This run uses the ASAP7 PDK with modified .lib files. The gates' delay, capacitance and power values were changed, so the results differ from those of the original ASAP7. The other PDK files (.lef, .gds, wire RC) are unchanged.

$ cat config.mk
export PLATFORM = asap7
export DESIGN_NAME = sequenciador_multiciclo
export DESIGN_NICKNAME = d
export VERILOG_FILES = /design/src/rtl/nrisc_pkg.sv /design/src/rtl/sequenciador_multiciclo_decodificador_opcode.sv /design/src/rtl/sequenciador_multiciclo.sv
export SDC_FILE = /design/constraint.sdc
export NUM_CORES = 1
export LEC_CHECK = 0
export BUFFER_PORTS_ARGS = -buffer_cell BUFx3_ASAP7_75t_R
export CORE_MARGIN = 1.5
export CORE_UTILIZATION = 55
export CORNER = TC
export CTS_CLUSTER_SIZE = 10
export DETAILED_ROUTE_END_ITERATION = 6
export GPL_TIMING_DRIVEN = 0
export PLACE_DENSITY = 0.82
export SYNTH_ARGS = -nofsm -noshare
export SYNTH_HDL_FRONTEND = slang
export SYNTH_SLANG_ARGS = --single-unit
export TC_NLDM_LIB_FILES = /design/modified/asap7sc7p5t_AO_RVT_TT_nldm_211120.lib /design/modified/asap7sc7p5t_INVBUF_RVT_TT_nldm_220122.lib /design/modified/asap7sc7p5t_OA_RVT_TT_nldm_211120.lib /design/modified/asap7sc7p5t_SIMPLE_RVT_TT_nldm_211120.lib /design/modified/asap7sc7p5t_SEQ_RVT_TT_nldm_220123.lib
$ cat constraint.sdc
# times in ps, capacitances in fF
create_clock -name Clock -period 700 [get_ports Clock]
set_input_delay 140 -clock Clock [delete_from_list [all_inputs] [get_ports Clock]]
set_output_delay 140 -clock Clock [all_outputs]
set_load 1 [all_outputs]
$ cat src/rtl/nrisc_pkg.sv
// -----------------------------------------------------------------------------
// nrisc_pkg
// Shared definitions for the nRisc 8-bit multi-cycle control path:
//   - opcode codes (OP_LOAD .. OP_HALT) and the opcode field position
//   - sequencer state codes (estado_t)
//   - PCSrc selector codes (PC_MAIS1, PC_BEQ, PC_JUMP)
//   - memory-access and branch classification enums produced by the decoder
//   - opcode_de(): extracts the opcode field from an instruction byte
// -----------------------------------------------------------------------------
package nrisc_pkg;

    // Opcode field position inside the 8-bit instruction
    localparam int OPC_MSB = 7;
    localparam int OPC_LSB = 5;

    // Opcodes
    localparam logic [2:0] OP_LOAD  = 3'b000;
    localparam logic [2:0] OP_LA    = 3'b001;
    localparam logic [2:0] OP_STORE = 3'b010;
    localparam logic [2:0] OP_ADD   = 3'b011;
    localparam logic [2:0] OP_ADDI  = 3'b100;
    localparam logic [2:0] OP_BEQ   = 3'b101;
    localparam logic [2:0] OP_J     = 3'b110;
    localparam logic [2:0] OP_HALT  = 3'b111;

    // PC source selector
    localparam logic [1:0] PC_MAIS1 = 2'b00;
    localparam logic [1:0] PC_BEQ   = 2'b01;
    localparam logic [1:0] PC_JUMP  = 2'b10;

    // Sequencer states; codes 6 and 7 are illegal
    typedef enum logic [2:0] {
        BUSCA      = 3'd0,
        DECODIFICA = 3'd1,
        EXECUTA    = 3'd2,
        MEMORIA    = 3'd3,
        ESCRITA    = 3'd4,
        PARADO     = 3'd5
    } estado_t;

    // Data-memory access class of an opcode
    typedef enum logic [1:0] {
        MEM_NENHUM  = 2'd0,
        MEM_LEITURA = 2'd1,
        MEM_ESCRITA = 2'd2
    } mem_t;

    // Control-transfer class of an opcode
    typedef enum logic [1:0] {
        DESVIO_NENHUM = 2'd0,
        DESVIO_BEQ    = 2'd1,
        DESVIO_JUMP   = 2'd2
    } desvio_t;

    // Opcode field of an instruction byte
    function automatic logic [2:0] opcode_de(input logic [7:0] instr);
        return instr[OPC_MSB:OPC_LSB];
    endfunction

endpackage

$ cat src/rtl/sequenciador_multiciclo_decodificador_opcode.sv
// -----------------------------------------------------------------------------
// decodificador_opcode
// Purely combinational classification of a latched opcode.
// Ports:
//   opcode      in   3  latched opcode
//   ula_op      out  3  ALU operation (the opcode itself)
//   ula_src     out  1  1 = immediate operand (LOAD, LA, STORE, ADDI)
//   reg_src     out  1  1 = write-back data from memory/LA path (LOAD, LA)
//   tipo_mem    out     memory access class (none / read / write)
//   tipo_desvio out     control-transfer class (none / BEQ / jump)
// -----------------------------------------------------------------------------
module decodificador_opcode
    import nrisc_pkg::*;
(
    input  logic [2:0] opcode,
    output logic [2:0] ula_op,
    output logic       ula_src,
    output logic       reg_src,
    output mem_t       tipo_mem,
    output desvio_t    tipo_desvio
);

    // Opcode to operand / write-back / memory / branch class
    always_comb begin
        ula_op      = opcode;
        ula_src     = 1'b0;
        reg_src     = 1'b0;
        tipo_mem    = MEM_NENHUM;
        tipo_desvio = DESVIO_NENHUM;
        case (opcode)
            OP_LOAD: begin
                ula_src  = 1'b1;
                reg_src  = 1'b1;
                tipo_mem = MEM_LEITURA;
            end
            OP_LA: begin
                ula_src = 1'b1;
                reg_src = 1'b1;
            end
            OP_STORE: begin
                ula_src  = 1'b1;
                tipo_mem = MEM_ESCRITA;
            end
            OP_ADD: begin
                ula_src = 1'b0;
            end
            OP_ADDI: begin
                ula_src = 1'b1;
            end
            OP_BEQ: begin
                tipo_desvio = DESVIO_BEQ;
            end
            OP_J: begin
                tipo_desvio = DESVIO_JUMP;
            end
            OP_HALT: begin
                ula_src = 1'b0;
            end
            default: begin
                ula_src     = 1'b0;
                reg_src     = 1'b0;
                tipo_mem    = MEM_NENHUM;
                tipo_desvio = DESVIO_NENHUM;
            end
        endcase
    end

endmodule

$ cat src/rtl/sequenciador_multiciclo.sv
// -----------------------------------------------------------------------------
// sequenciador_multiciclo
// Multi-cycle fetch/decode/execute/memory/writeback sequencer for the nRisc
// 8-bit CPU, with data-memory ready handshake, HALT/Start and a saturating
// retired-instruction counter.
// Ports:
//   Clock, Reset (async, active-low)
//   Instrucao[7:0]  instruction byte, opcode in [7:5]
//   Zero            ALU zero flag (BEQ)
//   MemReady        data memory done with current access
//   Start           resume from PARADO
//   IRWrite, PCWrite, PCSrc[1:0], RegWrite, RegSrc, ULASrc, ULAOp[2:0],
//   WE, MemRead     datapath enables
//   Halted          high in PARADO
//   Estado[2:0]     current state code
//   InstrCount      retired instructions, saturating
// Parameters:
//   CNT_W        counter width
//   RESET_HALTED 0 = leave reset in BUSCA, 1 = leave reset in PARADO
// -----------------------------------------------------------------------------
module sequenciador_multiciclo
    import nrisc_pkg::*;
#(
    parameter int unsigned CNT_W        = 16,
    parameter bit          RESET_HALTED = 1'b0
) (
    input  logic             Clock,
    input  logic             Reset,
    input  logic [7:0]       Instrucao,
    input  logic             Zero,
    input  logic             MemReady,
    input  logic             Start,
    output logic             IRWrite,
    output logic             PCWrite,
    output logic [1:0]       PCSrc,
    output logic             RegWrite,
    output logic             RegSrc,
    output logic             ULASrc,
    output logic [2:0]       ULAOp,
    output logic             WE,
    output logic             MemRead,
    output logic             Halted,
    output logic [2:0]       Estado,
    output logic [CNT_W-1:0] InstrCount
);

    localparam estado_t          ESTADO_INICIAL = RESET_HALTED ? PARADO : BUSCA;
    localparam logic [CNT_W-1:0] CNT_MAX        = {CNT_W{1'b1}};
    localparam logic [CNT_W-1:0] CNT_UM         = {{(CNT_W-1){1'b0}}, 1'b1};

    estado_t          estado_q, estado_d;
    logic [2:0]       opcode_q, opcode_d;
    logic [CNT_W-1:0] cnt_q, cnt_d;

    logic [2:0]       ula_op_s;
    logic             ula_src_s;
    logic             reg_src_s;
    mem_t             tipo_mem_s;
    desvio_t          tipo_desvio_s;

    logic             pc_write_s;
    logic [1:0]       pc_src_s;
    logic             retira_s;
    logic             ativo_s;

    // Only the opcode field of the instruction matters here
    logic             unused_instr_s;
    assign unused_instr_s = ^Instrucao[OPC_LSB-1:0];

    // Every enable is forced low while Reset is held, whatever the state is
    assign ativo_s = Reset;

    decodificador_opcode u_decodificador_opcode (
        .opcode      (opcode_q),
        .ula_op      (ula_op_s),
        .ula_src     (ula_src_s),
        .reg_src     (reg_src_s),
        .tipo_mem    (tipo_mem_s),
        .tipo_desvio (tipo_desvio_s)
    );

    // Next state, opcode capture, PC update request and retirement strobe
    always_comb begin
        estado_d   = estado_q;
        opcode_d   = opcode_q;
        pc_write_s = 1'b0;
        pc_src_s   = PC_MAIS1;
        retira_s   = 1'b0;
        case (estado_q)
            BUSCA: begin
                opcode_d = opcode_de(Instrucao);
                estado_d = DECODIFICA;
            end
            DECODIFICA: begin
                if (opcode_q == OP_HALT) begin
                    estado_d = PARADO;
                    retira_s = 1'b1;
                end else begin
                    estado_d = EXECUTA;
                end
            end
            EXECUTA: begin
                case (tipo_desvio_s)
                    DESVIO_BEQ: begin
                        pc_write_s = 1'b1;
                        pc_src_s   = Zero ? PC_BEQ : PC_MAIS1;
                        estado_d   = BUSCA;
                        retira_s   = 1'b1;
                    end
                    DESVIO_JUMP: begin
                        pc_write_s = 1'b1;
                        pc_src_s   = PC_JUMP;
                        estado_d   = BUSCA;
                        retira_s   = 1'b1;
                    end
                    default: begin
                        if (tipo_mem_s != MEM_NENHUM) begin
                            estado_d = MEMORIA;
                        end else begin
                            estado_d = ESCRITA;
                        end
                    end
                endcase
            end
            MEMORIA: begin
                // Wait indefinitely for the memory handshake
                if (MemReady) begin
                    case (tipo_mem_s)
                        MEM_LEITURA: begin
                            estado_d = ESCRITA;
                        end
                        MEM_ESCRITA: begin
                            pc_write_s = 1'b1;
                            estado_d   = BUSCA;
                            retira_s   = 1'b1;
                        end
                        default: begin
                            estado_d = BUSCA;
                        end
                    endcase
                end else begin
                    estado_d = MEMORIA;
                end
            end
            ESCRITA: begin
                pc_write_s = 1'b1;
                estado_d   = BUSCA;
                retira_s   = 1'b1;
            end
            PARADO: begin
                // Resuming steps the PC past the HALT; not a retirement
                if (Start) begin
                    pc_write_s = 1'b1;
                    estado_d   = BUSCA;
                end else begin
                    estado_d = PARADO;
                end
            end
            default: begin
                estado_d = BUSCA;
            end
        endcase
    end

    // Saturating retired-instruction counter
    always_comb begin
        if (retira_s && (cnt_q != CNT_MAX)) begin
            cnt_d = cnt_q + CNT_UM;
        end else begin
            cnt_d = cnt_q;
        end
    end

    // Sequencer state, latched opcode and counter
    always_ff @(posedge Clock or negedge Reset) begin
        if (!Reset) begin
            estado_q <= ESTADO_INICIAL;
            opcode_q <= OP_LOAD;
            cnt_q    <= {CNT_W{1'b0}};
        end else begin
            estado_q <= estado_d;
            opcode_q <= opcode_d;
            cnt_q    <= cnt_d;
        end
    end

    // Datapath enables decoded from the state and latched opcode;
    // illegal state codes fall to the all-zero default
    always_comb begin
        IRWrite  = 1'b0;
        RegWrite = 1'b0;
        RegSrc   = 1'b0;
        ULASrc   = 1'b0;
        WE       = 1'b0;
        MemRead  = 1'b0;
        Halted   = 1'b0;
        case (estado_q)
            BUSCA: begin
                IRWrite = ativo_s;
            end
            DECODIFICA, EXECUTA: begin
                ULASrc = ula_src_s;
                RegSrc = reg_src_s;
            end
            MEMORIA: begin
                ULASrc  = ula_src_s;
                RegSrc  = reg_src_s;
                MemRead = ativo_s & (tipo_mem_s == MEM_LEITURA);
                WE      = ativo_s & (tipo_mem_s == MEM_ESCRITA);
            end
            ESCRITA: begin
                ULASrc   = ula_src_s;
                RegSrc   = reg_src_s;
                RegWrite = ativo_s;
            end
            PARADO: begin
                Halted = 1'b1;
            end
            default: begin
                Halted = 1'b0;
            end
        endcase
        if (ativo_s) begin
            PCWrite = pc_write_s;
            PCSrc   = pc_src_s;
        end else begin
            PCWrite = 1'b0;
            PCSrc   = PC_MAIS1;
        end
    end

    assign ULAOp      = ula_op_s;
    assign Estado     = estado_q;
    assign InstrCount = cnt_q;

endmodule

$ cat asap7_excerpts/config.mk
# Some lines of asap7/config.mk
# A value set with ?= is a default, which the design's own settings replace.
export DONT_USE_CELLS          = *x1p*_ASAP7* *xp*_ASAP7*
export DONT_USE_CELLS          += SDF* ICG*
export MIN_ROUTING_LAYER       ?= M2
export MIN_CLK_ROUTING_LAYER   ?= M4
export MAX_ROUTING_LAYER       ?= M7
$ cat asap7_excerpts/tech.lef
# Some lines of asap7/lef/asap7_tech_1x_201209.lef
LAYER M2
  TYPE ROUTING ;
  DIRECTION HORIZONTAL ;
  WIDTH 0.018 ;
  PITCH 0.045 0.036 ;
END M2
LAYER M3
  TYPE ROUTING ;
  DIRECTION VERTICAL ;
  PITCH 0.036 ;
  WIDTH 0.018 ;
END M3
LAYER M4
  TYPE ROUTING ;
  DIRECTION HORIZONTAL ;
  PITCH 0.048 ;
  WIDTH 0.024 ;
END M4
LAYER M5
  TYPE ROUTING ;
  DIRECTION VERTICAL ;
  PITCH 0.048 ;
  WIDTH 0.024 ;
END M5
LAYER M6
  TYPE ROUTING ;
  DIRECTION HORIZONTAL ;
  PITCH 0.064 ;
  WIDTH 0.032 ;
END M6
LAYER M7
  TYPE ROUTING ;
  DIRECTION VERTICAL ;
  PITCH 0.064 ;
  WIDTH 0.032 ;
  TYPE ROUTING ;
  DIRECTION VERTICAL ;
END M7
# Some lines of asap7/lef/asap7sc7p5t_28_R_1x_220121a.lef
SITE asap7sc7p5t
  CLASS CORE ;
  SIZE 0.054 BY 0.270 ;
END asap7sc7p5t
$ cat asap7_excerpts/setRC.tcl
# Some lines of asap7/setRC.tcl
# Resistance in kohm and capacitance in fF, per um of wire. Final timing uses extracted values instead.
set_layer_rc -layer M2 -resistance 4.62311E-02 -capacitance 1.84542E-01
set_layer_rc -layer M3 -resistance 3.63251E-02 -capacitance 1.53955E-01
set_layer_rc -layer M4 -resistance 2.03083E-02 -capacitance 1.89434E-01
set_layer_rc -layer M5 -resistance 1.93005E-02 -capacitance 1.71593E-01
set_layer_rc -layer M6 -resistance 1.18619E-02 -capacitance 1.76146E-01
set_layer_rc -layer M7 -resistance 1.25311E-02 -capacitance 1.47030E-01
set_wire_rc -signal -resistance 3.23151E-02 -capacitance 1.73323E-01
set_wire_rc -clock -resistance 5.13971E-02 -capacitance 1.44549E-01
$ cat asap7_excerpts/modified/cells.lib
/* Modified .lib (not the original ASAP7 values) */
/* Excerpt of the modified library that the flow read. It holds, for a selection of cell families,
   the type with the most instances after synthesis of the first run. It also covers part of the
   worst setup path after synthesis of the first run. Delay tables are given for some arcs of that
   path, cut to the rows and columns near its slews and loads. Further tables are examples, with
   their first few index points only. Units and nominal conditions, the same in each file, are given
   once. Other cells, attributes and tables are omitted. */
/* /design/modified/asap7sc7p5t_AO_RVT_TT_nldm_211120.lib (modified) */
library (asap7sc7p5t_AO_RVT_TT_nldm_211120) {
  delay_model : table_lookup;
  capacitive_load_unit (1,ff);
  leakage_power_unit : "1pW";
  time_unit : "1ps";
  voltage_unit : "1V";
  input_threshold_pct_fall : 50;
  input_threshold_pct_rise : 50;
  nom_voltage : 0.7;
  output_threshold_pct_fall : 50;
  output_threshold_pct_rise : 50;
  slew_lower_threshold_pct_fall : 10;
  slew_lower_threshold_pct_rise : 10;
  slew_upper_threshold_pct_fall : 90;
  slew_upper_threshold_pct_rise : 90;
  lu_table_template (delay_template_7x7_x1) {
    variable_1 : input_net_transition;
    variable_2 : total_output_net_capacitance;
  }
  cell (AO21x1_ASAP7_75t_R) {
    area : 0.08748;
    leakage_power () {
      value : 60.6665;
    }
    pin (Y) {
      direction : output;
      function : "(A1 * A2) + (B)";
      max_capacitance : 46.08;
      timing () {
        related_pin : "A1";
        timing_sense : positive_unate;
        timing_type : combinational;
        cell_rise (delay_template_7x7_x1) {
          index_1 ("5, 10");
          index_2 ("0.72, 1.44");
          values ( \
            "19.8576, 23.7552", \
            "21.1771, 25.0728" \
          );
        }
      }
    }
    pin (A1) {
      direction : input;
      capacitance : 0.478181;
    }
    pin (A2) {
      direction : input;
      capacitance : 0.490217;
    }
    pin (B) {
      direction : input;
      capacitance : 0.490834;
    }
  }
}
/* /design/modified/asap7sc7p5t_INVBUF_RVT_TT_nldm_220122.lib (modified) */
library (asap7sc7p5t_INVBUF_RVT_TT_nldm_211120) {
  lu_table_template (delay_template_7x7_x1) {
    variable_1 : input_net_transition;
    variable_2 : total_output_net_capacitance;
  }
  power_lut_template (power_template_7x7_x1) {
    variable_1 : input_transition_time;
    variable_2 : total_output_net_capacitance;
  }
  cell (BUFx2_ASAP7_75t_R) {
    area : 0.0729;
    leakage_power () {
      value : 124.148;
    }
    pin (Y) {
      direction : output;
      function : "A";
      max_capacitance : 92.16;
      timing () {
        related_pin : "A";
        timing_sense : positive_unate;
        timing_type : combinational;
        cell_rise (delay_template_7x7_x1) {
          index_1 ("5, 10, 20");
          index_2 ("1.44, 2.88, 5.76");
          values ( \
            "26.2228, 31.3569, 40.6085", \
            "28.9754, 34.0016, 43.4228", \
            "33.9778, 39.038, 48.2487" \
          );
        }
      }
    }
    pin (A) {
      direction : input;
      capacitance : 0.390024;
    }
  }
  cell (INVx1_ASAP7_75t_R) {
    area : 0.04374;
    leakage_power () {
      value : 41.4386;
    }
    pin (Y) {
      direction : output;
      function : "!A";
      max_capacitance : 46.08;
      timing () {
        related_pin : "A";
        timing_sense : negative_unate;
        timing_type : combinational;
        cell_rise (delay_template_7x7_x1) {
          index_1 ("10, 20, 40");
          index_2 ("0.72, 1.44, 2.88");
          values ( \
            "9.39531, 12.5452, 18.6979", \
            "12.5207, 16.4901, 22.8578", \
            "16.9451, 22.3545, 30.495" \
          );
        }
        cell_fall (delay_template_7x7_x1) {
          index_1 ("5, 10");
          index_2 ("0.72, 1.44");
          values ( \
            "6.48559, 9.06792", \
            "8.33006, 10.9724" \
          );
        }
      }
      internal_power () {
        related_pin : "A";
        rise_power (power_template_7x7_x1) {
          index_1 ("5, 10, 20");
          index_2 ("0.72, 1.44");
          values ( \
            "0.113066, 0.116024", \
            "0.1081, 0.110891", \
            "0.106359, 0.108124" \
          );
        }
      }
    }
    pin (A) {
      direction : input;
      capacitance : 0.638526;
    }
  }
}
/* /design/modified/asap7sc7p5t_OA_RVT_TT_nldm_211120.lib (modified) */
library (asap7sc7p5t_OA_RVT_TT_nldm_211120) {
  lu_table_template (delay_template_7x7_x1) {
    variable_1 : input_net_transition;
    variable_2 : total_output_net_capacitance;
  }
  cell (OA211x2_ASAP7_75t_R) {
    area : 0.11664;
    leakage_power () {
      value : 96.6521;
    }
    pin (Y) {
      direction : output;
      function : "(A1 * B * C) + (A2 * B * C)";
      max_capacitance : 92.16;
    }
    pin (A1) {
      direction : input;
      capacitance : 0.502735;
    }
    pin (A2) {
      direction : input;
      capacitance : 0.532415;
    }
    pin (B) {
      direction : input;
      capacitance : 0.405626;
    }
    pin (C) {
      direction : input;
      capacitance : 0.416588;
    }
  }
  cell (OA21x2_ASAP7_75t_R) {
    area : 0.10206;
    pin (Y) {
      direction : output;
      function : "(A1 * B) + (A2 * B)";
      max_capacitance : 92.16;
      timing () {
        related_pin : "A2";
        timing_sense : positive_unate;
        timing_type : combinational;
        cell_rise (delay_template_7x7_x1) {
          index_1 ("10, 20, 40");
          index_2 ("1.44, 2.88");
          values ( \
            "21.9589, 25.6327", \
            "25.0815, 28.7889", \
            "30.4579, 34.2161" \
          );
        }
      }
    }
    pin (A1) {
      direction : input;
      capacitance : 0.571325;
    }
    pin (A2) {
      direction : input;
      capacitance : 0.602438;
    }
    pin (B) {
      direction : input;
      capacitance : 0.589834;
    }
  }
}
/* /design/modified/asap7sc7p5t_SIMPLE_RVT_TT_nldm_211120.lib (modified) */
library (asap7sc7p5t_SIMPLE_RVT_TT_nldm_211120) {
  lu_table_template (delay_template_7x7_x1) {
    variable_1 : input_net_transition;
    variable_2 : total_output_net_capacitance;
  }
  power_lut_template (power_template_7x7_x1) {
    variable_1 : input_transition_time;
    variable_2 : total_output_net_capacitance;
  }
  cell (AND3x1_ASAP7_75t_R) {
    area : 0.08748;
    leakage_power () {
      value : 58.4408;
    }
    pin (Y) {
      direction : output;
      function : "(A * B * C)";
      max_capacitance : 46.08;
      timing () {
        related_pin : "A";
        timing_sense : positive_unate;
        timing_type : combinational;
        cell_rise (delay_template_7x7_x1) {
          index_1 ("5, 10");
          index_2 ("0.72, 1.44, 2.88");
          values ( \
            "33.5119, 39.299, 49.1959", \
            "35.4945, 41.3539, 51.1372" \
          );
        }
      }
    }
    pin (A) {
      direction : input;
      capacitance : 0.483599;
    }
    pin (B) {
      direction : input;
      capacitance : 0.453472;
    }
    pin (C) {
      direction : input;
      capacitance : 0.452878;
    }
  }
  cell (MAJx2_ASAP7_75t_R) {
    area : 0.13122;
    leakage_power () {
      value : 216.305;
    }
    pin (Y) {
      direction : output;
      function : "(A * B) + (A * C) + (B * C)";
      max_capacitance : 92.16;
      timing () {
        related_pin : "A";
        timing_sense : positive_unate;
        timing_type : combinational;
        cell_rise (delay_template_7x7_x1) {
          index_1 ("5, 10, 20");
          index_2 ("1.44, 2.88, 5.76");
          values ( \
            "38.3794, 45.1898, 56.7531", \
            "40.992, 47.7888, 59.3516", \
            "46.7208, 53.491, 65.0524" \
          );
        }
      }
    }
    pin (A) {
      direction : input;
      capacitance : 0.424309;
    }
    pin (B) {
      direction : input;
      capacitance : 0.800674;
    }
    pin (C) {
      direction : input;
      capacitance : 0.680897;
    }
  }
  cell (NAND2x1_ASAP7_75t_R) {
    area : 0.08748;
    leakage_power () {
      value : 46.5301;
    }
    pin (Y) {
      direction : output;
      function : "(!A) + (!B)";
      max_capacitance : 46.08;
      timing () {
        related_pin : "A";
        timing_sense : negative_unate;
        timing_type : combinational;
        cell_rise (delay_template_7x7_x1) {
          index_1 ("5, 10");
          index_2 ("0.72, 1.44, 2.88");
          values ( \
            "14.4242, 18.5444, 26.5807", \
            "16.8086, 21.0641, 29.0735" \
          );
        }
      }
    }
    pin (A) {
      direction : input;
      capacitance : 0.732735;
    }
    pin (B) {
      direction : input;
      capacitance : 0.732845;
    }
  }
  cell (NOR2x1_ASAP7_75t_R) {
    area : 0.08748;
    leakage_power () {
      value : 45.9552;
    }
    pin (Y) {
      direction : output;
      function : "(!A * !B)";
      max_capacitance : 46.08;
      timing () {
        related_pin : "A";
        timing_sense : negative_unate;
        timing_type : combinational;
        cell_rise (delay_template_7x7_x1) {
          index_1 ("5, 10, 20");
          index_2 ("0.72, 1.44");
          values ( \
            "12.9146, 16.8187", \
            "15.0069, 18.9418", \
            "18.3289, 22.7074" \
          );
        }
      }
    }
    pin (A) {
      direction : input;
      capacitance : 0.75102;
    }
    pin (B) {
      direction : input;
      capacitance : 0.762885;
    }
  }
  cell (OR3x1_ASAP7_75t_R) {
    area : 0.08748;
    leakage_power () {
      value : 57.2962;
    }
    pin (Y) {
      direction : output;
      function : "(A) + (B) + (C)";
      max_capacitance : 46.08;
    }
    pin (A) {
      direction : input;
      capacitance : 0.561934;
    }
    pin (B) {
      direction : input;
      capacitance : 0.525409;
    }
    pin (C) {
      direction : input;
      capacitance : 0.525681;
    }
  }
  cell (OR5x1_ASAP7_75t_R) {
    area : 0.11664;
    pin (Y) {
      direction : output;
      function : "(A) + (B) + (C) + (D) + (E)";
      max_capacitance : 46.08;
      timing () {
        related_pin : "C";
        timing_sense : positive_unate;
        timing_type : combinational;
        cell_fall (delay_template_7x7_x1) {
          index_1 ("5, 10");
          index_2 ("0.72, 1.44");
          values ( \
            "60.6791, 67.0809", \
            "62.2257, 68.6027" \
          );
        }
      }
    }
    pin (A) {
      direction : input;
      capacitance : 0.490828;
    }
    pin (B) {
      direction : input;
      capacitance : 0.446184;
    }
    pin (C) {
      direction : input;
      capacitance : 0.444606;
    }
    pin (D) {
      direction : input;
      capacitance : 0.445204;
    }
    pin (E) {
      direction : input;
      capacitance : 0.480647;
    }
  }
  cell (TIEHIx1_ASAP7_75t_R) {
    area : 0.04374;
    leakage_power () {
      value : 0.438416;
    }
    pin (H) {
      direction : output;
      function : "1";
    }
  }
  cell (XNOR2x2_ASAP7_75t_R) {
    area : 0.16038;
    leakage_power () {
      value : 250.729;
    }
    pin (Y) {
      direction : output;
      function : "(A * B) + (!A * !B)";
      max_capacitance : 92.16;
      timing () {
        related_pin : "A";
        timing_sense : positive_unate;
        timing_type : combinational;
        when : "B";
        cell_rise (delay_template_7x7_x1) {
          index_1 ("5, 10, 20");
          index_2 ("1.44, 2.88, 5.76");
          values ( \
            "30.8349, 36.0387, 44.9753", \
            "32.4606, 37.6638, 46.6022", \
            "35.6262, 40.8121, 49.7173" \
          );
        }
      }
      internal_power () {
        related_pin : "B";
        when : "!A";
        rise_power (power_template_7x7_x1) {
          index_1 ("5, 10");
          index_2 ("1.44, 2.88");
          values ( \
            "0.46031, 0.467677", \
            "0.456588, 0.46365" \
          );
        }
      }
    }
    pin (A) {
      direction : input;
      capacitance : 0.914296;
    }
    pin (B) {
      direction : input;
      capacitance : 0.883927;
    }
  }
}
/* /design/modified/asap7sc7p5t_SEQ_RVT_TT_nldm_220123.lib (modified) */
library (asap7sc7p5t_SEQ_RVT_TT_nldm_220123) {
  lu_table_template (delay_template_7x7) {
    variable_1 : input_net_transition;
    variable_2 : total_output_net_capacitance;
  }
  power_lut_template (passive_power_template_7x1) {
    variable_1 : input_transition_time;
  }
  cell (DFFASRHQNx1_ASAP7_75t_R) {
    area : 0.37908;
    leakage_power () {
      value : 308.754;
    }
    pin (QN) {
      direction : output;
      function : "IQN";
      max_capacitance : 46.08;
      timing () {
        related_pin : "CLK";
        timing_sense : non_unate;
        timing_type : rising_edge;
        cell_rise (delay_template_7x7) {
          index_1 ("5, 10");
          index_2 ("0.72, 1.44");
          values ( \
            "49.2346, 54.2137", \
            "50.8903, 55.8678" \
          );
        }
      }
    }
    pin (CLK) {
      direction : input;
      capacitance : 0.351803;
      internal_power () {
        when : "(!D * !RESETN * !SETN * !QN)";
        rise_power (passive_power_template_7x1) {
          index_1 ("5, 10, 20");
          values ( \
            "0.336438, 0.332776, 0.326627" \
          );
        }
      }
    }
    pin (D) {
      direction : input;
      capacitance : 0.426876;
    }
    pin (RESETN) {
      direction : input;
      capacitance : 0.56224;
    }
    pin (SETN) {
      direction : input;
      capacitance : 0.820382;
    }
    ff (IQN,IQNN) {
      clear : "!SETN";
      clocked_on : "CLK";
      next_state : "!D";
      preset : "!RESETN";
    }
  }
}
# results with the modified .lib
The excerpt's cells in the synthesized netlist of the first run:

Instances and area
* INVx1: count 24, area of all instances 1.050 um^2
* DFFASRHQNx1: count 22, area of all instances 8.340 um^2
* OR3x1: count 10, area of all instances 0.875 um^2
* XNOR2x2: count 7, area of all instances 1.123 um^2
* AND3x1: count 7, area of all instances 0.612 um^2
* AO21x1: count 7, area of all instances 0.612 um^2
* BUFx2: count 7, area of all instances 0.510 um^2
* NOR2x1: count 6, area of all instances 0.525 um^2
* NAND2x1: count 5, area of all instances 0.437 um^2
* OR5x1: count 4, area of all instances 0.467 um^2
* OA211x2: count 2, area of all instances 0.233 um^2
* OA21x2: count 2, area of all instances 0.204 um^2
* MAJx2: count 1, area of all instances 0.131 um^2
* TIEHIx1: count 1, area of all instances 0.044 um^2
* other types (15): count 41, area of all instances 4.695 um^2
* all cells: count 146, area of all instances 19.858 um^2

Cell delays on the worst setup path before layout of the first run:

No wires, ideal clock.

* path type: input -> output
* input arrival: 140.0 ps

Arcs
* INVx1: pins A to Y, edge in and out rise to fall, slew at the input 0.0 ps, load capacitance 0.98 fF, cell delay 5.5 ps, arrival at the output 145.5 ps
* OR5x1: pins C to Y, edge in and out fall to fall, slew at the input 8.2 ps, load capacitance 1.29 fF, cell delay 66.8 ps, arrival at the output 212.3 ps
* OA211x2: pins A2 to Y, edge in and out fall to fall, slew at the input 29.1 ps, load capacitance 2.40 fF, cell delay 41.4 ps, arrival at the output 253.7 ps
* INVx1: pins A to Y, edge in and out fall to rise, slew at the input 18.9 ps, load capacitance 0.60 fF, cell delay 11.5 ps, arrival at the output 265.3 ps
* OA21x2: pins A2 to Y, edge in and out rise to rise, slew at the input 12.3 ps, load capacitance 1.00 fF, cell delay 21.6 ps, arrival at the output 286.8 ps

* arrival time: 286.8 ps
* required time: 560.0 ps
* slack: 273.2 ps

# results with the modified .lib
==> results of run 1 <==
## area by class of cell
cell class                 instances  area, sq um  share of cell area
multi-input combinational         86         9.27               0.360
inverter                          25         1.11              0.0430
tie                               22        0.962              0.0374
timing repair buffer              39         3.41               0.133
tap                               42         1.22              0.0476
sequential                        22         8.34               0.324
buffer                            12         1.09              0.0425
clock buffer                       4        0.335              0.0130
## layout by cell type (no fill, tap or decap), types with 4 or more instances in the layout
cell type and count:
BUFx2 10, INVx1 24, BUFx3 41, AND3x1 7
OR3x1 10, XNOR2x1 6, NAND2x1 5, TIEHIx1 22
DFFASRHQNx1 22, AND4x1 5, AND2x2 6, OR2x2 4
OR4x1 7, NOR2x1 6, AO21x1 7, XNOR2x2 7
OR5x1 4
## per-stage QoR
stage,hold WS (ps),cell area (sq um),utilization,power (W),cells
6_report,60.7,25.7,0.758,0.000169,252
4_1_cts,60.8,25.7,0.758,0.000169,252
3_3_place_gp,60.7,25.4,0.748,0.000154,248
5_1_grt,63.7,25.7,0.758,0.000175,252
2_1_floorplan,56.9,20.8,-,0.000132,167
3_5_place_dp,60.4,25.4,0.748,0.000155,248
## flip-flops by register name, summed over array words and instances (netlist names)
signal / cells
opcode_q: 3
Estado: 3
InstrCount: 16
## logic make-up after synthesis
kind of cell | count (synthesis) | share of synthesized area
AO/OA/AOI/OAI | 16 | 0.0844
adder cells (fa/ha/maj) | 1 | 0.00661
flip-flops | 22 | 0.420
buffers and inverters | 37 | 0.111
XOR/XNOR | 13 | 0.109
AND/OR/NAND/NOR | 56 | 0.267
other | 1 | 0.00220
## metal layers
layer / routed length (microns) / share of wire
M2: 132 / 0.34
M3: 198 / 0.50
M5: 20 / 0.051
M7: 0 / 0
M6: 0 / 0
M4: 41 / 0.10
## power groups by stage
stage          combinational, W   clock, W  sequential [W]
2_1_floorplan         0.0000717          0       0.0000602
5_1_grt               0.0000996  0.0000160       0.0000595
3_3_place_gp          0.0000936          0       0.0000606
4_1_cts               0.0000950  0.0000150       0.0000592
6_report              0.0000950  0.0000145       0.0000592
3_5_place_dp          0.0000946          0       0.0000608
## synth_stat cells, types with 4 or more instances
library cell   n
AND2x2         6
AND3x1         7
AND4x1         5
AO21x1         7
BUFx2          7
DFFASRHQNx1   22
INVx1         24
NAND2x1        5
NOR2x1         6
OR2x2          4
OR3x1         10
OR4x1          7
OR5x1          4
XNOR2x1        6
XNOR2x2        7
## how the worst min path moves through the flow
stage,endpoint,cells after the start,slack [ps]
6_report,InstrCount[15],1,61
3_3_place_gp,InstrCount[15],1,61
3_5_place_dp,InstrCount[15],1,60
5_1_grt,InstrCount[15],1,64
2_1_floorplan,InstrCount[15],1,57
4_1_cts,InstrCount[15],1,61
==> results.txt, run 1 <==
Across the run, the number of max-cap violations was 0. The number of top-level design ports came out at 45. The share of the Yosys chip area taken by registers is 0.420. The fraction of post-synthesis cell area in the top cell type by area came out at 0.420. In the global route stage, M2 resource usage came out at 0.128.

The data arrival time of the critical path is 372 ps. The later-pin clock latency in the skew report is 70 ps. The share of total power dissipated in combinational logic is 0.563.

The proportion of layout cells with a drive suffix above 1 is 0.376. The DRC violation total after the first TritonRoute iteration is 22. The average vias per placed instance came out at 5.99. The via count of the first global-routing pass came out at 1425. The final critical-path required period came out at 512 ps. The M3 track demand over resource came out at 0.128. In this run the remaining antenna-violating nets after routing total 0. The achievable frequency came out at 1.95 GHz. The number of cells produced by synthesis came out at 146. After floorplanning, the core was divided into 21 placement rows. The floorplan die area came out at 81.1 sq um. The worst register-to-register path ends at InstrCount[12]. The maximum clock insertion buffer count is 2. The layout filler cell count is 181. The largest clock skew in the final design is 5.41 ps. The final-report setup violation count came out at 0.

The tree is rooted in a BUFx2. The path class of the tightest hold or removal check is reg -> reg. The proportion of power drawn by the clock network came out at 0.086.

The internal power contribution came out at 0.000108 W. The count of antenna diodes in the layout came out at 0. The aggregate routed wire length is 393 microns. The primary flip-flop cell chosen by synthesis mapping is DFFASRHQNx1. The worst register-to-register path begins at opcode_q[1]. For this run, global-route usage on M4 was measured as 0.0233. The analysis attributes to cell leakage a power of 18.8 nW.

The hold violation total from the final report is 0. The total congestion overflow after global routing is 0. The half-perimeter wire length after placement came out at 318 microns.

The largest individual stage delay along the critical path comes from the cell DFFASRHQNx1. The top cell family by delay on the critical path is simple AND/OR/NAND/NOR gates. On the worst path, the slowest cell contributes a delay of 60 ps.

The type of element capturing the critical path is an output port. The count of input and output buffers is 39. In the global route stage, overall resource usage came out at 0.0614. The starting utilization of the core area is 0.584. The number of buffers and inverters on the critical path is 3. The largest vdd supply drop came out at 0.00225 V. The first-pass GRT wire length is 646 microns. Entering global routing, the biggest net connects 24 pins.

The required time of the critical path came out at 560 ps. The critical path goes through BUFx2 > INVx1 > AND2x2 > AND4x1 > AND3x1 > BUFx3. Of the total power, the share spent switching nets is 0.359.

The worst hold path begins at InstrCount[15]. The minimum setup slack among reg-to-reg paths is 267 ps. The cell depth of the worst setup path is 6.

The number of setup buffers added after CTS came out at 0. The net switching power figure is 0.0000606 W. The number of pins with negative max-slew slack in the final report is 0.

The run finished with clean final reports. The die is 9.01 microns wide. The die is 9.01 microns tall. The weighted congestion reported at the end of routability-driven placement came out at 0.501. After detailed routing, the number of remaining DRC violations is 0. The worst-path maximum fanout is 8. Setup repair after global routing left no endpoint under its margin.

The post-place setup slack is 204 ps. Sorting the synthesized cells by area gives the leading types as DFFASRHQNx1, XNOR2x2, INVx1. The async set or reset register ratio after synthesis is 1.00. The CTS tree is built. The number of optimization iterations in the first detailed-route pass is 3. In this run the standard cell core region covers 34.0 sq um.

The peak-usage layer in the global routing report is M2. Counting flops and latches in the post-synthesis netlist gives 22. The post-synthesis cell area came out at 19.9 sq um.

The number of levels the H-tree was split into is 1. The sequential share of power is 0.351. In this run the worst setup path begins at Estado[1]. The relative slew slack is 0.748. The library cell with the largest summed area after synthesis is DFFASRHQNx1.

For this design the ratio of total power to cell area is 6550 nW/um^2. For the pin with the worst max-slew slack, the measured transition is 80.8 ps. The total of hold buffers inserted after clock tree synthesis came out at 0. For this run, the number of Yosys warnings is 1. The number of gates resized after CTS is 0. The via count of the routed design came out at 1510. After synthesis, the mean cell area works out to 0.136 sq um. For this run, the post-layout net count is 224.

The CTS sink count is 22. The number of different library cells used by synthesis comes to 29. The relative area change from synthesis to final layout came out at 29.7%. The worst reg2reg path depth is 7. Buffers inserted during clock tree synthesis total 3.

The worst setup path is launched from a flip-flop. Dividing the detail-routed wire length by the instance count gives 1.56 microns. The setup path with the least slack is of type reg -> out. The share of the clock period used by the worst path after layout is 0.732. The clock input transition at the sequential cells of the worst setup and hold paths is 48 ps. For the final routed database, the setup TNS stands at 0 ps. The worst setup path endpoint is MemRead.

The minimum setup slack in the final design is 188 ps.
(Power assumes the default switching activity.)
==> run 2, diff against run 1 <==
--- a/config.mk
+++ b/config.mk
@@ -7,12 +7,12 @@
 export LEC_CHECK = 0
 export BUFFER_PORTS_ARGS = -buffer_cell BUFx3_ASAP7_75t_R
 export CORE_MARGIN = 1.5
-export CORE_UTILIZATION = 55
+export CORE_UTILIZATION = 47
 export CORNER = TC
 export CTS_CLUSTER_SIZE = 10
 export DETAILED_ROUTE_END_ITERATION = 6
 export GPL_TIMING_DRIVEN = 0
-export PLACE_DENSITY = 0.82
+export PLACE_DENSITY = 0.75
 export SYNTH_ARGS = -nofsm -noshare
 export SYNTH_HDL_FRONTEND = slang
 export SYNTH_SLANG_ARGS = --single-unit
==> constraint.sdc (replaced) <==
# times in ps, capacitances in fF
create_clock -name Clock -period 450 [get_ports Clock]
set_input_delay 90 -clock Clock [delete_from_list [all_inputs] [get_ports Clock]]
set_output_delay 90 -clock Clock [all_outputs]
set_load 1 [all_outputs]
# results with the modified .lib
==> run 2 against run 1 <==
  * Cell count increased by 3.6%
  * Critical endpoint is now PCWrite
  * First-iteration DRC count rose by 32%
  * Clock power grew 28%
  * Core utilization fell by 9.1 points
==> results.txt, run 2 (synthesized netlist as in run 1, its figures left out) <==
The final critical-path required period is 439 ps. Clock latency on the worst-skew pair, taken at its later pin, is 68 ps. The standby leakage power came out at 20.4 nW.

At the end of routability-driven placement, the weighted congestion stood at 0.497. The number of optimization iterations in the first detailed-route pass came out at 3. The initial utilization of the core area, before any placement, comes to 0.493.

The count of input and output buffers came out at 39. The layout filler cell count is 211. Dividing total power by cell area gives a power density of 10300 nW/um^2. In the layout the commonest cells are BUFx3, DFFASRHQNx1, TIEHIx1, INVx1, OR3x1. The CTS sink count is 22.

The total of hold buffers inserted after clock tree synthesis came out at 0. TritonCTS built the clock tree. The worst setup path is captured at an output port.

The via count of the first global-routing pass is 1462. The min-delay analysis places its worst path in the category in -> async. The number of nets at the end of the flow is 230. The die span in x is 9.50 microns. The total core area is 40.2 sq um. The number of maximum-capacitance constraint violations is 0.

The worst setup path is launched from a flip-flop. The data arrival time of the critical path is 349 ps. The total power consumption of the routed design came out at 0.000276 W. The actual transition at the worst max-transition pin is 84.0 ps.

The total congestion overflow after global routing came out at 0. The largest clock skew in the final design came out at 5.54 ps. The number of design rule violations left after detail routing is 0. The aggregate routed wire length came out at 414 microns. Summing over every cut layer, the via total after detailed routing is 1531. The number of pins with negative max-slew slack in the final report is 0. The worst-case IR drop observed on VDD is 0.00350 V. The library cell used most frequently in the layout, excluding fill and tap cells, is BUFx3.

The achievable frequency came out at 2.28 GHz. The maximum clock insertion buffer count is 2. The required time of the critical path is 360 ps. The hold violation total from the final report was 0. The CTS buffer count is 3. The DRC violation total after the first TritonRoute iteration is 29. The die covers 90.3 sq um. The average vias per placed instance came out at 5.87. The number of nets still failing antenna checks after routing is 0.

The proportion of layout cells with a drive suffix above 1 came out at 0.405. The register with the most flip-flops in the layout has 16 of them. The relative area change from synthesis to final layout came out at 35.0%.

Entering global routing, the biggest net connects 24 pins. The average wire length per cell after detail routing came out at 1.59 microns. The first global-routing pass estimated 658 microns of wire. The final-report setup violation count is 0. The die is 9.50 microns tall. The clock input transition at the sequential cells of the worst setup and hold paths came out at 46 ps. The share of the clock period used by the worst path after layout came out at 0.977. The combined global-route utilization of all metal layers came out at 0.0559.

In this run the core area contains 23 standard-cell rows. The half-perimeter wire length after placement came out at 322 microns. In this run the tightest slew margin relative to its limit is 0.738. In this run the clock root is driven by a BUFx2. The number of levels the H-tree was split into is 1.

The run finished with clean final reports. The number of top-level design ports is 45. 0 antenna diodes ended up in the layout. Setup repair after global routing could not meet its margin everywhere. Along the worst path, the maximum fanout reaches 10. The critical path is of the reg -> out type.

Hold is met by 28.8 ps. Adding up every negative setup slack in the final design gives 0 ps.
## run 2: what timing repair did
item,CTS,global route
resized for setup,2,4
endpoints found under the hold margin,0,0
setup buffers,2,4
pin swaps,2,2
endpoints found under the setup margin,3,4
gates cloned,0,1
## run 2: worst paths after layout
kind                       cells past startpoint            from  slack [ps]             end
max                                            6       Estado[0]          11         PCWrite
max in group asynchronous                      1           Reset         395     opcode_q[2]
max reg2reg                                    8       Estado[0]          17   InstrCount[4]
min reg2reg                                    1  InstrCount[15]          58  InstrCount[15]
min                                            1           Reset          29   InstrCount[6]
min in group Clock                             2    Instrucao[6]          44     opcode_q[1]
## run 2: area by class of cell
type | instances | area [sq um] | area share
sequential | 22 | 8.34 | 0.311
multi-input combinational | 86 | 9.39 | 0.350
inverter | 25 | 1.14 | 0.0424
tap | 46 | 1.34 | 0.0500
buffer | 11 | 1.06 | 0.0397
timing repair buffer | 46 | 4.36 | 0.163
tie | 22 | 0.962 | 0.0359
clock buffer | 3 | 0.219 | 0.00816
## run 2: metrics by stage
step                      instances  setup WS (ps)  utilization  cell area, sq um
after floorplan                 167           49.6            -              20.8
after global placement          252           28.5        0.634              25.5
after detailed placement        252           26.0        0.634              25.5
after CTS                       256           1.93        0.646              26.0
after global routing            261          -3.30        0.666              26.8
final                           261           10.5        0.666              26.8
## run 2: report_power, final
| part | switching [W] | leakage [nW] | internal, W |
|---|---|---|---|
| Combinational | 0.0000750 | 16.0 | 0.0000879 |
| Sequential | 0.00000952 | 4.22 | 0.0000851 |
| Clock | 0.0000133 | 0.186 | 0.00000524 |
| Total | 0.0000979 | 20.4 | 0.000178 |
## run 2: worst max-delay path, cell delays in order, from the launching register on
cell         delay (ps)
DFFASRHQNx1          67
BUFx3                47
OR5x1                71
OA211x2              41
INVx2                10
OA21x2               19
BUFx3                25
## run 2: per-layer routing
| metal | vias up | share of wire | GRT usage | wire length [microns] |
|---|---|---|---|---|
| M6 | 0 | 0 | 0 | 0 |
| M7 | - | 0 | 0 | 0 |
| M2 | 827 | 0.34 | 0.110 | 142 |
| M5 | 0 | 0.043 | 0.0147 | 18 |
| M1 | 584 | - | - | - |
| M4 | 30 | 0.080 | 0.0233 | 33 |
| M3 | 90 | 0.53 | 0.122 | 220 |
==> run 3, diff against run 2 <==
--- a/config.mk
+++ b/config.mk
@@ -7,12 +7,12 @@
 export LEC_CHECK = 0
 export BUFFER_PORTS_ARGS = -buffer_cell BUFx3_ASAP7_75t_R
 export CORE_MARGIN = 1.5
-export CORE_UTILIZATION = 47
+export CORE_UTILIZATION = 52
 export CORNER = TC
 export CTS_CLUSTER_SIZE = 10
 export DETAILED_ROUTE_END_ITERATION = 6
 export GPL_TIMING_DRIVEN = 0
-export PLACE_DENSITY = 0.75
+export PLACE_DENSITY = 0.78
 export SYNTH_ARGS = -nofsm -noshare
 export SYNTH_HDL_FRONTEND = slang
 export SYNTH_SLANG_ARGS = --single-unit
==> constraint.sdc (replaced) <==
# times in ps, capacitances in fF
create_clock -name Clock -period 430 [get_ports Clock]
set_input_delay 86 -clock Clock [delete_from_list [all_inputs] [get_ports Clock]]
set_output_delay 86 -clock Clock [all_outputs]
set_load 1 [all_outputs]
# results with the modified .lib
==> run 3 against run 2 <==
  * The run now ends with negative setup slack unresolved
  * Critical path depth unchanged
  * Sequential cell count stayed put
  * Design area is 0.22% lower
  * Global-route usage up 0.29 points
  * Clock-buffer cell count stayed put
  * Clock skew down 0.18 ps
  * Power increased by 5.0%
==> results.txt, run 3 (synthesized netlist as in run 1, its figures left out) <==
The run finished, with violations left. The total congestion overflow after global routing is 0. The CTS tree is built. Setup repair after global routing could not meet its margin everywhere. The hold violation total from the final report came out at 0. The starting utilization of the core area is 0.543.

Along the worst path, the maximum fanout reaches 5. The sequential standard cell area came out at 8.34 sq um. The row count came out at 22. In this run the standard cell core region covers 36.6 sq um. The relative slew slack came out at 0.739.

The height of the die came out at 9.18 microns. STA classifies the critical path endpoint as an output port. The flip-flop count of the largest register after layout came out at 16. The largest net degree at the start of global routing is 24. Across the run, the number of max-cap violations was 0. The required time of the critical path came out at 344 ps. Counting every sink on the clock net gives 22.

In this run the count of I/O pins placed on the die edge is 45. The data arrival time of the critical path is 351 ps. The floorplan step defined a die boundary enclosing 84.3 sq um. For the final database, setup skew stands at 5.36 ps. The number of clock buffers added by TritonCTS is 3.

The power density normalized to cell area is 10800 nW/um^2. In the final layout, the multi-input gates occupy 9.35 sq um. For this design the static power due to leakage is 20.5 nW. The cell sitting at the root of the clock tree is a BUFx2. The die span in x came out at 9.18 microns. The final-report setup violation count came out at 1. The later-pin clock latency in the skew report came out at 68 ps.

The number of nets still failing antenna checks after routing came out at 0. The largest vdd supply drop is 0.00371 V. Dividing the final minimum period by the clock period gives 1.02. The number of pins with negative max-slew slack in the final report is 0. In the layout the commonest cells are BUFx3, DFFASRHQNx1, TIEHIx1. The final standard cell utilization of the core is 0.732. The number of design rule violations left after detail routing came out at 0. The minimum setup slack in the final design is -6.81 ps.

In the global route stage, overall resource usage came out at 0.0588. At the placement stage, the worst setup path has a slack of 4.78 ps. The first detailed-routing pass ran for 2 iterations. The layout filler cell count is 182. After detailed routing, the average wire length per cell comes to 1.59 microns. Routability-driven placement finished with a final weighted congestion of 0.493. The number of levels the H-tree was split into came out at 1.

The average vias per placed instance came out at 5.99. The DRC violation total after the first TritonRoute iteration came out at 21. The classification of the worst setup path is reg -> out. Of the cells placed in the final design, the portion with a size suffix greater than 1 is 0.407.

The count of input and output buffers is 39. The actual transition at the worst max-transition pin came out at 83.7 ps. The achievable frequency is 2.29 GHz. The total of hold buffers inserted after clock tree synthesis is 0. The aggregate routed wire length came out at 409 microns. The library cell used most frequently in the layout, excluding fill and tap cells, is BUFx3. The count of antenna diodes in the layout came out at 0.

The first-pass GRT wire length came out at 667 microns. Summed over all failing endpoints, the final setup total negative slack is -6.81 ps. The via count of the routed design came out at 1546. The via count of the first global-routing pass came out at 1446. Once detailed placement completed, the half-perimeter wirelength came to 315 microns. The number of nets at the end of the flow is 229. The design draws 0.000290 W. The final reports fail on negative setup slack. The relative area change from synthesis to final layout came out at 34.7%. The min-delay analysis places its worst path in the category in -> async. STA classifies the critical path startpoint as a flip-flop. The clock input transition at the sequential cells of the worst setup and hold paths is 45 ps. The clock passes through at most 2 buffers. The final critical-path required period is 437 ps. The final worst hold slack came out at 24.5 ps.
==> run 3: layer usage <==
layer  global-route usage  vias up  routed length (microns)
M1                      -      584                        -
M2                  0.118      842                      140
M3                  0.129       89                      219
M4                 0.0252       31                       34
M5                 0.0113        0                       14
M6                      0        0                        0
M7                      0        -                        0
==> run 3: report_power, final <==
part / switching, W / internal, W
Clock: 0.0000138 / 0.00000548
Sequential: 0.0000132 / 0.0000891
Combinational: 0.0000750 / 0.0000934
==> run 3: final timing paths <==
check / from / endpoint / slack (ps) / depth (start not counted)
setup reg to reg: opcode_q[2] / InstrCount[12] / 4 / 8
hold reg to reg: InstrCount[15] / InstrCount[15] / 60 / 1
setup / recovery: opcode_q[2] / PCWrite / -7 / 6
min in group Clock: Instrucao[5] / opcode_q[0] / 41 / 2
hold / removal: Reset / InstrCount[13] / 24 / 1
max in group asynchronous: Reset / InstrCount[1] / 380 / 1
==> run 3: what timing repair did <==
item                                    4_1_cts  5_1_grt
endpoints found under the setup margin        5       20
setup buffers                                 5        2
gates cloned                                  1        0
gates resized for setup                       6        7
pin swaps                                     7        4
==> run 3: layout make-up <==
type	count	share of cell area
Buffer	9	0.0316
Clock buffer	3	0.00817
Inverter	25	0.0431
Multi-Input combinational cell	86	0.349
Sequential cell	22	0.312
Tap cell	44	0.0480
Tie cell	22	0.0360
Timing Repair Buffer	47	0.172
==> run 3: worst max-delay path, stage by stage (launching register included) <==
cell,delay [ps]
DFFASRHQNx1,76
BUFx6f,41
OR5x1,66
OA211x2,44
INVx2,10
OA21x2,21
BUFx6f,23
==> run 3: through the flow <==
| stage | std cells | cell area [sq um] |
|---|---|---|
| floorplan | 167 | 20.8 |
| global placement | 250 | 25.5 |
| detailed placement | 250 | 25.5 |
| CTS | 258 | 26.6 |
| global route | 258 | 26.8 |
| finish | 258 | 26.8 |
